## src/rtl/mipi_pkg.sv

```systemverilog
// -----------------------------------------------------------------------------
// mipi_pkg
// Shared types and constants for the D-PHY data-lane transmit sequencer.
//   mipi_seq_st_t : sequencer state encoding
//   SYNC_BYTE     : HS leader byte sent on every lane before the payload
//   LP11/LP01/LP00: low-power line codes, packed as {dp, dn}
// -----------------------------------------------------------------------------
package mipi_pkg;

    typedef enum logic [2:0] {
        IDLE    = 3'd0,
        LPX     = 3'd1,
        PREP    = 3'd2,
        HS_ZERO = 3'd3,
        SYNC    = 3'd4,
        DATA    = 3'd5,
        TRAIL   = 3'd6,
        EXIT    = 3'd7
    } mipi_seq_st_t;

    localparam logic [7:0] SYNC_BYTE = 8'hB8;

    localparam logic [1:0] LP11 = 2'b11;
    localparam logic [1:0] LP01 = 2'b01;
    localparam logic [1:0] LP00 = 2'b00;

endpackage

```

## src/rtl/mipi_tim_cnt.sv

```systemverilog
// -----------------------------------------------------------------------------
// mipi_tim_cnt
// Loadable down-counter used to time the LP/HS phases of the sequencer.
// A load takes priority; otherwise the count decrements and parks at zero.
//   i_clk      : byte clock
//   i_rst_n    : asynchronous active-low reset (count cleared)
//   i_load     : load i_load_val this cycle
//   i_load_val : value loaded (phase length minus one)
//   o_zero     : count is zero
// -----------------------------------------------------------------------------
module mipi_tim_cnt #(
    parameter int CNT_W = 8
) (
    input  logic             i_clk,
    input  logic             i_rst_n,
    input  logic             i_load,
    input  logic [CNT_W-1:0] i_load_val,
    output logic             o_zero
);

    logic [CNT_W-1:0] r_cnt;

    // Phase timer: load on state entry, then count down to zero and hold.
    always_ff @(posedge i_clk or negedge i_rst_n) begin
        if (!i_rst_n) begin
            r_cnt <= {CNT_W{1'b0}};
        end else if (i_load) begin
            r_cnt <= i_load_val;
        end else if (r_cnt != {CNT_W{1'b0}}) begin
            r_cnt <= r_cnt - {{(CNT_W-1){1'b0}}, 1'b1};
        end else begin
            r_cnt <= r_cnt;
        end
    end

    assign o_zero = (r_cnt == {CNT_W{1'b0}});

endmodule

```

## src/rtl/mipi_dphy_tx_seq.sv

```systemverilog
// -----------------------------------------------------------------------------
// mipi_dphy_tx_seq
// D-PHY data-lane transmit sequencer. Per packet it walks the lanes through
// LP-11 -> LP-01 -> LP-00 -> HS-zero -> sync -> payload -> trail -> LP-11,
// taking payload byte groups over a valid/ready stream.
//   clk, resetn        : byte clock, asynchronous active-low reset
//   s_valid/s_data/
//   s_last/s_ready     : payload stream, one byte per lane per beat
//   lp_dp, lp_dn       : LP line levels shared by all data lanes
//   hs_en, hs_data     : HS driver enable and per-lane HS byte (lane i = [8i+7:8i])
//   busy               : sequencer not idle
//   underrun           : one-cycle pulse when a packet is aborted for lack of data
// -----------------------------------------------------------------------------
module mipi_dphy_tx_seq
    import mipi_pkg::*;
#(
    parameter int LANES   = 4,
    parameter int T_LPX   = 4,
    parameter int T_PREP  = 2,
    parameter int T_ZERO  = 6,
    parameter int T_TRAIL = 4,
    parameter int T_EXIT  = 6,
    parameter int CNT_W   = 8
) (
    input  logic               clk,
    input  logic               resetn,
    input  logic               s_valid,
    input  logic [8*LANES-1:0] s_data,
    input  logic               s_last,
    output logic               s_ready,
    output logic               lp_dp,
    output logic               lp_dn,
    output logic               hs_en,
    output logic [8*LANES-1:0] hs_data,
    output logic               busy,
    output logic               underrun
);

    localparam int T_MAX = (1 << CNT_W);

    if (LANES < 1 || LANES > 4) begin : g_bad_lanes
        $error("mipi_dphy_tx_seq: LANES must be in 1..4");
    end
    if (T_LPX < 1 || T_PREP < 1 || T_ZERO < 1 || T_TRAIL < 1 || T_EXIT < 1) begin : g_bad_tmin
        $error("mipi_dphy_tx_seq: every T_* must be at least 1");
    end
    if (T_LPX >= T_MAX || T_PREP >= T_MAX || T_ZERO >= T_MAX ||
        T_TRAIL >= T_MAX || T_EXIT >= T_MAX) begin : g_bad_tmax
        $error("mipi_dphy_tx_seq: every T_* must fit in CNT_W bits");
    end

    mipi_seq_st_t       r_state;
    logic [1:0]         r_lp;
    logic               r_hs_en;
    logic [8*LANES-1:0] r_hs_data;
    logic               r_last_q;
    logic               r_underrun;

    logic               w_hs;
    logic               w_zero;
    logic               w_load;
    logic [CNT_W-1:0]   w_load_val;
    logic [8*LANES-1:0] w_trail;

    // Ready is decoded from registers so it never depends on s_valid.
    assign s_ready = (r_state == SYNC) | ((r_state == DATA) & ~r_last_q);
    assign w_hs    = s_valid & s_ready;

    // Trail level per lane is the inverse of the last HS bit sent (MSB goes out last).
    always_comb begin
        w_trail = {(8*LANES){1'b0}};
        for (int i = 0; i < LANES; i++) begin
            w_trail[8*i +: 8] = {8{~r_hs_data[8*i+7]}};
        end
    end

    // Timer reload on entry to each timed state; mirrors the FSM transitions below.
    always_comb begin
        w_load     = 1'b0;
        w_load_val = {CNT_W{1'b0}};
        case (r_state)
            IDLE: begin
                if (s_valid) begin
                    w_load     = 1'b1;
                    w_load_val = CNT_W'(T_LPX - 1);
                end else begin
                    w_load     = 1'b0;
                end
            end
            LPX: begin
                if (w_zero) begin
                    w_load     = 1'b1;
                    w_load_val = CNT_W'(T_PREP - 1);
                end else begin
                    w_load     = 1'b0;
                end
            end
            PREP: begin
                if (w_zero) begin
                    w_load     = 1'b1;
                    w_load_val = CNT_W'(T_ZERO - 1);
                end else begin
                    w_load     = 1'b0;
                end
            end
            SYNC: begin
                if (!w_hs) begin
                    w_load     = 1'b1;
                    w_load_val = CNT_W'(T_TRAIL - 1);
                end else begin
                    w_load     = 1'b0;
                end
            end
            DATA: begin
                if (r_last_q || !s_valid) begin
                    w_load     = 1'b1;
                    w_load_val = CNT_W'(T_TRAIL - 1);
                end else begin
                    w_load     = 1'b0;
                end
            end
            TRAIL: begin
                if (w_zero) begin
                    w_load     = 1'b1;
                    w_load_val = CNT_W'(T_EXIT - 1);
                end else begin
                    w_load     = 1'b0;
                end
            end
            default: begin
                w_load     = 1'b0;
                w_load_val = {CNT_W{1'b0}};
            end
        endcase
    end

    mipi_tim_cnt #(
        .CNT_W(CNT_W)
    ) u_tim_cnt (
        .i_clk     (clk),
        .i_rst_n   (resetn),
        .i_load    (w_load),
        .i_load_val(w_load_val),
        .o_zero    (w_zero)
    );

    // Sequencer FSM; outputs are registered with the values of the state being entered.
    always_ff @(posedge clk or negedge resetn) begin
        if (!resetn) begin
            r_state    <= IDLE;
            r_lp       <= LP11;
            r_hs_en    <= 1'b0;
            r_hs_data  <= {(8*LANES){1'b0}};
            r_last_q   <= 1'b0;
            r_underrun <= 1'b0;
        end else begin
            r_underrun <= 1'b0;
            case (r_state)
                IDLE: begin
                    if (s_valid) begin
                        r_state <= LPX;
                        r_lp    <= LP01;
                    end
                end
                LPX: begin
                    if (w_zero) begin
                        r_state <= PREP;
                        r_lp    <= LP00;
                    end
                end
                PREP: begin
                    if (w_zero) begin
                        r_state   <= HS_ZERO;
                        r_hs_en   <= 1'b1;
                        r_hs_data <= {(8*LANES){1'b0}};
                    end
                end
                HS_ZERO: begin
                    if (w_zero) begin
                        r_state   <= SYNC;
                        r_hs_data <= {LANES{SYNC_BYTE}};
                    end
                end
                SYNC: begin
                    if (w_hs) begin
                        r_state   <= DATA;
                        r_hs_data <= s_data;
                        r_last_q  <= s_last;
                    end else begin
                        r_state    <= TRAIL;
                        r_hs_data  <= w_trail;
                        r_underrun <= 1'b1;
                    end
                end
                DATA: begin
                    if (r_last_q) begin
                        // Last byte has been on the bus for one cycle; close the burst.
                        r_state   <= TRAIL;
                        r_hs_data <= w_trail;
                        r_last_q  <= 1'b0;
                    end else if (w_hs) begin
                        r_hs_data <= s_data;
                        r_last_q  <= s_last;
                    end else begin
                        r_state    <= TRAIL;
                        r_hs_data  <= w_trail;
                        r_underrun <= 1'b1;
                    end
                end
                TRAIL: begin
                    if (w_zero) begin
                        r_state   <= EXIT;
                        r_lp      <= LP11;
                        r_hs_en   <= 1'b0;
                        r_hs_data <= {(8*LANES){1'b0}};
                    end
                end
                EXIT: begin
                    if (w_zero) begin
                        r_state <= IDLE;
                    end
                end
                default: begin
                    r_state   <= IDLE;
                    r_lp      <= LP11;
                    r_hs_en   <= 1'b0;
                    r_hs_data <= {(8*LANES){1'b0}};
                    r_last_q  <= 1'b0;
                end
            endcase
        end
    end

    assign lp_dp    = r_lp[1];
    assign lp_dn    = r_lp[0];
    assign hs_en    = r_hs_en;
    assign hs_data  = r_hs_data;
    assign busy     = (r_state != IDLE);
    assign underrun = r_underrun;

endmodule

```

## config.mk

```make
export PLATFORM = ihp-sg13g2
export DESIGN_NAME = mipi_dphy_tx_seq
export DESIGN_NICKNAME = d
export VERILOG_FILES = /design/src/rtl/mipi_pkg.sv /design/src/rtl/mipi_tim_cnt.sv /design/src/rtl/mipi_dphy_tx_seq.sv
export SDC_FILE = /design/constraint.sdc
export NUM_CORES = 1
export LEC_CHECK = 0
export BUFFER_PORTS_ARGS = -buffer_cell sg13g2_buf_2
export CAP_MARGIN = 10
export CORE_MARGIN = 20
export CORE_UTILIZATION = 57
export DETAILED_ROUTE_END_ITERATION = 6
export GPL_TIMING_DRIVEN = 0
export HOLD_SLACK_MARGIN = 0.06
export PLACE_DENSITY = 0.87
export SETUP_SLACK_MARGIN = 0.3
export SYNTH_ARGS = -nofsm -noshare
export SYNTH_HDL_FRONTEND = slang
export SYNTH_SLANG_ARGS = --single-unit
```

## constraint.sdc

```tcl
create_clock -name clk -period 2.2 [get_ports clk]
set_input_delay 0.11 -clock clk [delete_from_list [all_inputs] [get_ports clk]]
set_output_delay 0.11 -clock clk [all_outputs]
set_load 0.02 [all_outputs]
```

## ihp-sg13g2_excerpts/config.mk

```make
# Some lines of ihp-sg13g2/config.mk
# A value set with ?= is a default, which the design's own settings replace.
export DONT_USE_CELLS += \
sg13g2_lgcp_1 \
sg13g2_sighold \
sg13g2_slgcp_1 \
sg13g2_dfrbp_2
export MIN_ROUTING_LAYER    ?= Metal2
export MAX_ROUTING_LAYER    ?= Metal5
```

## ihp-sg13g2_excerpts/tech.lef

```lef
# Some lines of ihp-sg13g2/lef/sg13g2_tech.lef
LAYER Metal1
  TYPE ROUTING ;
  DIRECTION HORIZONTAL ;
  PITCH 0.42 ;
  WIDTH 0.16 ;
END Metal1
LAYER Metal2
  TYPE ROUTING ;
  DIRECTION VERTICAL ;
  PITCH 0.48 ;
  WIDTH 0.20 ;
END Metal2
LAYER Metal3
  TYPE ROUTING ;
  DIRECTION HORIZONTAL ;
  PITCH 0.42 ;
  WIDTH 0.20 ;
END Metal3
LAYER Metal4
  TYPE ROUTING ;
  DIRECTION VERTICAL ;
  PITCH 0.48 ;
  WIDTH 0.20 ;
END Metal4
LAYER Metal5
  TYPE ROUTING ;
  DIRECTION HORIZONTAL ;
  PITCH 0.42 ;
  WIDTH 0.20 ;
END Metal5
# Some lines of ihp-sg13g2/lef/sg13g2_stdcell.lef
SITE CoreSite
  CLASS CORE ;
  SIZE 0.48 BY 3.78 ;
END CoreSite
```

## ihp-sg13g2_excerpts/setRC.tcl

```tcl
# Some lines of ihp-sg13g2/setRC.tcl
# kohm/um and pF/um, for estimates until the routed wires are extracted.
set_layer_rc -layer Metal2 -resistance 2.53519E-03 -capacitance 1.69121E-04
set_layer_rc -layer Metal3 -resistance 1.54329E-03 -capacitance 1.82832E-04
set_layer_rc -layer Metal4 -resistance 6.31424E-04 -capacitance 1.66454E-04
set_layer_rc -layer Metal5 -resistance 6.84051E-04 -capacitance 8.57431E-05
set_wire_rc -signal -resistance 2.07259E-03 -capacitance 1.73072E-04
set_wire_rc -clock -resistance 2.48603E-03 -capacitance 1.44812E-04
```

## ihp-sg13g2_excerpts/cells.lib

```liberty
/* Excerpt of the cell library that the flow read, with its values unchanged. It holds, for a
   selection of cell families, the type with the most instances after synthesis of the first run. It
   also covers part of the worst setup path after synthesis of the first run. Delay tables are given
   for some arcs of that path. Further tables are examples, with their first few index points only.
   Everything else is left out. */
/* ihp-sg13g2/lib/sg13g2_stdcell_typ_1p20V_25C.lib */
library (sg13g2_stdcell_typ_1p20V_25C) {
  delay_model : table_lookup;
  capacitive_load_unit (1,pf);
  leakage_power_unit : "1pW";
  time_unit : "1ns";
  voltage_unit : "1V";
  input_threshold_pct_fall : 50;
  input_threshold_pct_rise : 50;
  nom_temperature : 25;
  nom_voltage : 1.2;
  output_threshold_pct_fall : 50;
  output_threshold_pct_rise : 50;
  slew_lower_threshold_pct_fall : 20;
  slew_lower_threshold_pct_rise : 20;
  slew_upper_threshold_pct_fall : 80;
  slew_upper_threshold_pct_rise : 80;
  operating_conditions (sg13g2_stdcell_typ_1p20V_25C) {
    process : 1;
    temperature : 25;
    voltage : 1.2;
  }
  lu_table_template (TIMING_DELAY_7x7ds1) {
    variable_1 : input_net_transition;
    variable_2 : total_output_net_capacitance;
  }
  power_lut_template (passive_POWER_7x1ds1) {
    variable_1 : input_transition_time;
  }
  cell (sg13g2_and2_1) {
    area : 9.072;
    pin (X) {
      direction : "output";
      function : "(A*B)";
      timing () {
        related_pin : "B";
        timing_sense : positive_unate;
        timing_type : combinational;
        cell_fall (TIMING_DELAY_7x7ds1) {
          index_1 ("0.0186, 0.0966, 0.174, 0.3294, 0.6408, 1.263, 2.5074");
          index_2 ("0.001, 0.0234, 0.039, 0.0648, 0.108, 0.18, 0.3");
          values ( \
            "0.0614448, 0.117965, 0.153018, 0.210706, 0.306659, 0.466508, 0.732921", \
            "0.0973659, 0.155017, 0.190214, 0.247848, 0.344, 0.503835, 0.770086", \
            "0.120862, 0.179861, 0.215178, 0.272913, 0.36892, 0.528953, 0.795142", \
            "0.154212, 0.216689, 0.252002, 0.309939, 0.406068, 0.566132, 0.832455", \
            "0.199945, 0.269128, 0.304506, 0.362277, 0.458214, 0.618285, 0.88465", \
            "0.256306, 0.336777, 0.373573, 0.431159, 0.526749, 0.68673, 0.952606", \
            "0.325908, 0.424188, 0.463893, 0.524454, 0.62005, 0.77953, 1.04597" \
          );
        }
      }
    }
    pin (A) {
      direction : "input";
      capacitance : 0.00254256;
    }
    pin (B) {
      direction : "input";
      capacitance : 0.00253612;
    }
  }
  cell (sg13g2_dfrbpq_1) {
    area : 48.9888;
    cell_leakage_power : 510.516;
    pin (Q) {
      direction : "output";
      function : "IQ";
    }
    pin (CLK) {
      direction : "input";
      capacitance : 0.00276968;
      internal_power () {
        rise_power (passive_POWER_7x1ds1) {
          index_1 ("0.0186, 0.0966, 0.174");
          values ( \
            "0.0110468, 0.0106605, 0.0106869" \
          );
        }
      }
    }
    pin (D) {
      direction : "input";
      capacitance : 0.00141962;
    }
    pin (RESET_B) {
      direction : "input";
      capacitance : 0.00508666;
    }
    ff (IQ,IQN) {
      clear : "RESET_B'";
      clocked_on : "CLK";
      next_state : "D";
    }
  }
  cell (sg13g2_nand3_1) {
    area : 9.072;
    cell_leakage_power : 87.1848;
    pin (Y) {
      direction : "output";
      function : "!(A*B*C)";
    }
    pin (A) {
      direction : "input";
      capacitance : 0.00287977;
    }
    pin (B) {
      direction : "input";
      capacitance : 0.00300949;
    }
    pin (C) {
      direction : "input";
      capacitance : 0.00297917;
    }
  }
  cell (sg13g2_nor4_2) {
    area : 21.7728;
    pin (Y) {
      direction : "output";
      function : "!(A+B+C+D)";
      timing () {
        related_pin : "C";
        timing_sense : negative_unate;
        timing_type : combinational;
        cell_rise (TIMING_DELAY_7x7ds1) {
          index_1 ("0.0186, 0.0966, 0.174, 0.3294, 0.6408, 1.263, 2.5074");
          index_2 ("0.001, 0.0468, 0.078, 0.1296, 0.216, 0.36, 0.6");
          values ( \
            "0.0914896, 0.366506, 0.550948, 0.855455, 1.36546, 2.2153, 3.6316", \
            "0.115165, 0.392629, 0.577629, 0.883228, 1.39341, 2.24354, 3.6603", \
            "0.13108, 0.416917, 0.602156, 0.908036, 1.41844, 2.26848, 3.6865", \
            "0.153907, 0.466131, 0.653109, 0.959166, 1.47017, 2.32141, 3.73868", \
            "0.184139, 0.555214, 0.753106, 1.06475, 1.57717, 2.42881, 3.84633", \
            "0.230443, 0.693614, 0.92144, 1.25852, 1.78741, 2.64101, 4.05772", \
            "0.308915, 0.898428, 1.17894, 1.57503, 2.16212, 3.05847, 4.48963" \
          );
        }
      }
    }
    pin (A) {
      direction : "input";
      capacitance : 0.00575888;
    }
    pin (B) {
      direction : "input";
      capacitance : 0.00571716;
    }
    pin (C) {
      direction : "input";
      capacitance : 0.00567206;
    }
    pin (D) {
      direction : "input";
      capacitance : 0.00553397;
    }
  }
  cell (sg13g2_o21ai_1) {
    area : 9.072;
    cell_leakage_power : 126.64;
    pin (Y) {
      direction : "output";
      function : "!((A1+A2)*B1)";
    }
    pin (A1) {
      direction : "input";
      capacitance : 0.00337155;
    }
    pin (A2) {
      direction : "input";
      capacitance : 0.0033406;
    }
    pin (B1) {
      direction : "input";
      capacitance : 0.00320963;
    }
  }
}
```

# == Use of the excerpt's cells after synthesis of the first run ==
# synth_cell_usage
lib_cell,n,total_area_um2
nand3_1,51,462.7
dfrbpq_1,48,2351.5
o21ai_1,24,217.7
and2_1,7,63.5
nor4_2,2,43.5
types not in the excerpt (21),124,1193.8
total,256,4332.7

# == Cell delays on the worst setup path before layout of the first run ==
# OpenSTA, ideal clock, no wires.
# synth_path_start
path_type,reg2reg
launch_clock_arrival_ns,0.0000
# synth_arcs
lib_cell,arc,edge_in_out,input_slew_ns,fanout,output_load_pF,cell_delay_ns
dfrbpq_1,CLK to Q,rise to fall,0.0000,6,0.0231,0.1994
nor4_2,C to Y,fall to rise,0.0779,6,0.0176,0.2097
nand4_1,B to Y,rise to fall,0.2097,1,0.0026,0.1359
buf_2,A to X,fall to fall,0.0906,6,0.0149,0.1136
and2_1,B to X,fall to fall,0.0379,1,0.0036,0.0768
buf_4,A to X,fall to fall,0.0236,7,0.0281,0.0836
buf_8,A to X,fall to fall,0.0362,10,0.0328,0.0827
o21ai_1,A1 to Y,fall to rise,0.0283,1,0.0014,0.0733
# synth_path_end
t_arrival_ns,0.9750
t_required_ns,2.0712
path_slack_ns,1.0963

==> flow_metrics.env, run 1 <==
export IMPL_status="finished, final reports clean"
export IMPL_yosysWarnings=1
export IMPL_n_tap_cell=0
export IMPL_netlist_area_mm2=0.004333
export IMPL_postCtsHoldBufs=0
export IMPL_ys_ff_latch=48
export IMPL_worstPathArrival_ns=1.58
export IMPL_rsz0062_at_grt="no"
export IMPL_drt_iter0_markers=172
export IMPL_yosys_most_used_dff="dfrbpq_1"
export IMPL_htree_levels=3
export IMPL_detail_route_antenna_nets=0
export IMPL_cap_violations=0
export IMPL_wire_per_inst_um=27.07
export IMPL_p_per_area_mw_per_mm2=611.9
export IMPL_grt_usage_pct=8.408
export IMPL_dr_pass1_iters=4
export IMPL_grt_max_degree=9
export IMPL_fillCellCount=326
export IMPL_synthCells=256
export IMPL_start_kind="flip-flop"
export IMPL_die_w_um=127.2
export IMPL_fin_setup_tns_ns=0
export IMPL_drcViolationCount=0
export IMPL_wl_metal2_mm=5.095
export IMPL_rows=22
export IMPL_clock_path_buffers=2
export IMPL_grt_pass1_wl_mm=14.96
export IMPL_post_route_util_pct=73.81
export IMPL_core_area_mm2=0.007225
export IMPL_postCtsSetupBuffers=0
export IMPL_synthTopCellsByArea="dfrbpq_1 (54%), nand3_1 (11%), a221oi_1 (5.7%), o21ai_1 (5.0%), nand2_1 (4.2%)"
export IMPL_num_vias=2247
export IMPL_min_period_ns=1.480
export IMPL_yosysMostFrequentCell="nand3_1"
export IMPL_grt_overflow=0
export IMPL_report_final_slew_viol_count=0
export IMPL_ioPinCount=74
export IMPL_worst_pin_slew_ns=0.2760
export IMPL_whs_path_depth=3
export IMPL_avgSynthCellArea_um2=16.92
export IMPL_end_kind="flip-flop"
export IMPL_die_area_mm2=0.01618
export IMPL_grt_pass1_vias=2288
export IMPL_portBuffers=73
export IMPL_cts_root_buf="buf_4"
export IMPL_place_gp_congestion=0.4892
export IMPL_finalWirelength_mm=9.852
export IMPL_final_nets=402
export IMPL_clk_latency_ns=0.23
export IMPL_path_max_fanout=8
export IMPL_yosys_area_top_type="dfrbpq_1"
export IMPL_finalHoldViolCount=0
export IMPL_crit_type="flip-flop to flip-flop"
export IMPL_clkSinkCount=48
export IMPL_routed_via_density=6.173
export IMPL_cts_buffers=9
export IMPL_cts_clk_slew_worst_paths_ns=0.04
export IMPL_die_h_um=127.2
export IMPL_r2r_cells=9
export IMPL_area_growth_pct=23.07
export IMPL_slew_headroom_pct=88.99
export IMPL_route_metal4_wl_um=395
export IMPL_max_freq_ghz=0.6758
export IMPL_drv_fanout=0
export IMPL_antenna_cells=0
export IMPL_skew_ns=0.002949
export IMPL_routed_wl_metal3_mm=4.362
export IMPL_ys_types=26
export IMPL_initial_utilization_pct=59.97
export IMPL_period_share_pct=67.26
export IMPL_ir_worst_vdd_mv=6.941
export IMPL_yosysTopAreaCellShare_pct=54.27
export IMPL_syn_nets=292
export IMPL_final_setup_viol_count=0
export IMPL_antenna_found_initial=0
export IMPL_required_ns=2.30
export IMPL_drive_above_1_share_pct=25.00
export IMPL_cts_tree="built"
export IMPL_power_uw=3263
export IMPL_cts_resized=0
export IMPL_dp_hpwl_mm=7.851
export IMPL_netlist_top_cells_count="nand3_1 (51), dfrbpq_1 (48), nand2_1 (25)"
export IMPL_hold_class="input port to flip-flop"
export IMPL_reg2reg_slack_ns=0.72
export IMPL_seq_area_frac_synth_pct=54.27
export IMPL_leakagePower_uw=0.1536
placed cells by master, fill, tap and decap left out:
cell and instances:
buf_1 39, or3_1 2, or4_1 2, inv_1 11, nand2b_1 5, buf_2 78
nand2_1 25, dfrbpq_1 48, dlygate4sd3_1 2, a21oi_1 11, and2_1 7, a21o_1 3
buf_8 1, nor4_2 2, nand4_1 1, nor2b_1 5, a22oi_1 2, nor3_1 7
nand3_1 51, a221oi_1 17, xnor2_1 2, and3_1 2, nor2_1 4, buf_4 10
xor2_1 1, o21ai_1 24, mux2_1 2
cell type report:
cell class / count / area [µm²] / share of cell area, %
multi-input cells: 175 / 1729 / 32.43
flip-flops and latches: 48 / 2351 / 44.10
repair buffers: 99 / 869.1 / 16.30
inverters: 11 / 59.88 / 1.123
plain buffers: 22 / 192.3 / 3.607
clock buffers: 9 / 130.6 / 2.450
per-layer routing:
layer | part of all wire (%) | vias up | GRT usage (%)
Metal5 | 0 | - | 0
Metal4 | 4.0 | 0 | 0
Metal3 | 44 | 66 | 12.68
Metal2 | 52 | 1001 | 22.15
Metal1 | - | 1180 | -
logic make-up (layout without fill, tap and decap cells):
| kind of cell | Yosys count | after routing | share of synthesized area, % |
|---|---|---|---|
| flops | 48 | 48 | 54.27 |
| simple gates | 113 | 113 | 23.66 |
| xor+xnor | 3 | 3 | 1.005 |
| buf+inv | 33 | 141 | 5.821 |
| compound gates | 57 | 57 | 14.40 |
| mux | 2 | 2 | 0.8375 |
critical path, cell delays in order, from the launching register on:
cell and delay (ns):
dfrbpq_1 0.18, buf_2 0.09, buf_1 0.16, nor2b_1 0.20, and3_1 0.15, buf_2 0.10, buf_2 0.10, buf_1 0.16
a221oi_1 0.11, o21ai_1 0.11
power breakdown:
| group | total [µW] | switching [µW] | internal (µW) |
|---|---|---|---|
| Combinational | 1180 | 698 | 485 |
| Sequential | 1750 | 119 | 1630 |
| Clock | 330 | 179 | 150 |
| Total | 3260 | 996 | 2270 |
stage by stage:
step	hold slack [ns]	setup slack (ns)	area, µm²	cells
6_report	0.07199	0.7204	5333	364
5_1_grt	0.06283	0.5789	5333	364
4_1_cts	0.06154	0.7220	5300	362
3_5_place_dp	0.2798	0.7454	5169	353
3_3_place_gp	0.2763	0.9615	4995	329
2_1_floorplan	0.2070	1.096	4333	256
path summary, 6_finish.rpt:
kind,from,to
max in group asynchronous,resetn,hs_data[17]
setup reg to reg,r_state[2],hs_data[7]
setup / recovery,r_state[2],hs_data[7]
hold reg to reg,hs_data[29],hs_data[29]
min in group asynchronous,resetn,u_tim_cnt.r_cnt[3]
hold / removal,s_data[6],hs_data[6]
state kept, by name, summed over array words and instances (netlist names):
name / flops
hs_data: 32
r_last_q: 1
hs_en: 1
r_lp: 2
r_state: 3
u_tim_cnt.r_cnt: 8
underrun: 1
Note: power is estimated with default switching activity, not from simulation.
==> inputs of run 2 (changes only) <==
--- a/config.mk
+++ b/config.mk
@@ -8,11 +8,11 @@
 export BUFFER_PORTS_ARGS = -buffer_cell sg13g2_buf_2
 export CAP_MARGIN = 10
 export CORE_MARGIN = 20
-export CORE_UTILIZATION = 57
+export CORE_UTILIZATION = 48
 export DETAILED_ROUTE_END_ITERATION = 6
 export GPL_TIMING_DRIVEN = 0
 export HOLD_SLACK_MARGIN = 0.06
-export PLACE_DENSITY = 0.87
+export PLACE_DENSITY = 0.78
 export SETUP_SLACK_MARGIN = 0.3
 export SYNTH_ARGS = -nofsm -noshare
 export SYNTH_HDL_FRONTEND = slang
==> constraint.sdc (replaced) <==
create_clock -name clk -period 1.2 [get_ports clk]
set_input_delay 0.06 -clock clk [delete_from_list [all_inputs] [get_ports clk]]
set_output_delay 0.06 -clock clk [all_outputs]
set_load 0.02 [all_outputs]
==> flow_metrics.env, run 2 (synthesis results as in run 1) <==
export IMPL_portBuffers=73
export IMPL_stdcell_area_mm2=0.006641
export IMPL_clk_latency_ns=0.24
export IMPL_max_freq_ghz=0.8348
export IMPL_cts_root_buf="buf_4"
export IMPL_rows=24
export IMPL_required_ns=1.30
export IMPL_clkPwrFrac_pct=10.0
export IMPL_final_setup_viol_count=0
export IMPL_num_vias=2565
export IMPL_placed_area_mm2=0.005258
export IMPL_dr_pass1_iters=4
export IMPL_cts_tree="built"
export IMPL_final_common_cell="buf_2"
export IMPL_hold_class="input port to flip-flop"
export IMPL_start_kind="flip-flop"
export IMPL_grt_pass1_wl_mm=16.90
export IMPL_grt_max_degree=9
export IMPL_drt_iter0_markers=182
export IMPL_fillCellCount=332
export IMPL_n_tap_cell=0
export IMPL_cap_violations=0
export IMPL_area_growth_pct=53.27
export IMPL_p_seq_share_pct=45.5
export IMPL_worstPathArrival_ns=1.30
export IMPL_largest_register_ffs=32
export IMPL_antenna_found_initial=0
export IMPL_worstReg2RegStart="u_tim_cnt.r_cnt[4]"
export IMPL_route_metal4_wl_um=523
export IMPL_status="finished, final reports clean"
export IMPL_cts_clk_slew_worst_paths_ns=0.05
export IMPL_p_int_uw=4971
export IMPL_hold_slack_ns=0.08142
export IMPL_wire_per_inst_um=28.26
export IMPL_clkSinkCount=48
export IMPL_skew_ns=0.005333
export IMPL_antenna_cells=0
export IMPL_rsz0062_at_grt="yes"
export IMPL_ir_worst_vdd_mv=9.770
export IMPL_p_sw_uw=2134
export IMPL_final_cell_mix="buf_2 (83), nand3_1 (51), buf_1 (43)"
export IMPL_detail_route_antenna_nets=0
export IMPL_p_per_area_mw_per_mm2=1070
export IMPL_grt_pass1_vias=2476
export IMPL_drv_fanout=0
export IMPL_ioPinCount=74
export IMPL_switching_share_pct=30.03
export IMPL_worst_pin_slew_ns=0.2542
export IMPL_report_final_slew_viol_count=0
export IMPL_crit_type="flip-flop to flip-flop"
export IMPL_finalNonFillerCells=422
export IMPL_multiInputGateArea_mm2=0.001833
export IMPL_leakagePower_uw=0.1904
export IMPL_dp_cells=353
export IMPL_cts_buffers=9
export IMPL_finalHoldViolCount=0
export IMPL_min_period_ns=1.198
export IMPL_holdCritStartpoint="s_data[13]"
export IMPL_initial_utilization_pct=50.51
export IMPL_fin_setup_tns_ns=0
export IMPL_die_w_um=135.0
export IMPL_die_area_mm2=0.01823
export IMPL_finalWirelength_mm=11.93
export IMPL_core_area_mm2=0.008578
export IMPL_dp_hpwl_mm=7.847
export IMPL_final_nets=453
export IMPL_period_share_pct=99.82
export IMPL_slew_headroom_pct=89.86
export IMPL_crit_start="u_tim_cnt.r_cnt[4]"
export IMPL_drcViolationCount=0
export IMPL_wl_metal2_mm=6.534
export IMPL_grt_overflow=0
export IMPL_place_gp_congestion=0.4841
export IMPL_power_uw=7104
export IMPL_routed_via_density=6.078
export IMPL_end_kind="flip-flop"
export IMPL_clock_path_buffers=2
export IMPL_grt_usage_pct=8.555
export IMPL_path_max_fanout=8
export IMPL_htree_levels=3
export IMPL_drive_above_1_share_pct=38.15
export IMPL_die_h_um=135.0
export IMPL_routed_wl_metal3_mm=4.866
export IMPL_comb_power_share_pct=44.5
export IMPL_seq_area_mm2=0.002371
run 2: worst paths after layout:
kind / slack, ns / endpoint / cells after the start
max: 0.002 / hs_data[27] / 8
min: 0.08 / hs_data[13] / 3
max reg2reg: 0.002 / hs_data[27] / 8
min reg2reg: 0.29 / hs_data[11] / 2
max in group asynchronous: 0.45 / hs_data[10] / 4
min in group asynchronous: 0.16 / hs_data[24] / 2
run 2: layout make-up:
| type | count | share of cell area [%] |
|---|---|---|
| plain buffers | 22 | 5.902 |
| multi-input cells | 175 | 27.60 |
| clock buffers | 16 | 2.732 |
| repair buffers | 150 | 27.08 |
| inverters | 11 | 0.9836 |
| flip-flops and latches | 48 | 35.71 |
run 2: critical path, stage by stage, from the launching register on:
cell and delay [ns]:
dfrbpq_2 0.21, nor4_2 0.19, nand4_1 0.13, buf_2 0.12
and2_1 0.09, buf_8 0.08, buf_16 0.07, buf_16 0.07
o21ai_1 0.10
run 2: power groups by stage:
| stage | clock, µW | combinational [µW] | sequential (µW) |
|---|---|---|---|
| floorplan | 0 | 1250 | 3450 |
| global placement | 0 | 2160 | 3220 |
| detailed placement | 0 | 2280 | 3240 |
| CTS | 724 | 2870 | 3210 |
| global route | 794 | 3390 | 3270 |
| finish | 708 | 3160 | 3230 |
run 2: stage by stage:
step	util [%]	setup WS (ns)
3_3_place_gp	59.26	-0.03197
5_1_grt	77.41	-0.08167
4_1_cts	74.09	0.04865
6_report	77.41	0.002169
2_1_floorplan	-	0.1030
3_5_place_dp	61.29	-0.2624
run 2: routing by layer:
metal,GRT usage (%),part of all wire [%]
Metal5,0,0
Metal4,0.2886,4.4
Metal3,12.14,41
Metal2,23.24,55
run 2: repair_timing:
action | in CTS | in global routing
setup buffers | 27 | 7
hold buffers | 18 | 1
endpoints found under the hold margin | 17 | 1
setup endpoints to repair | 48 | 49
pin swaps | 22 | 21
resized for setup | 77 | 28
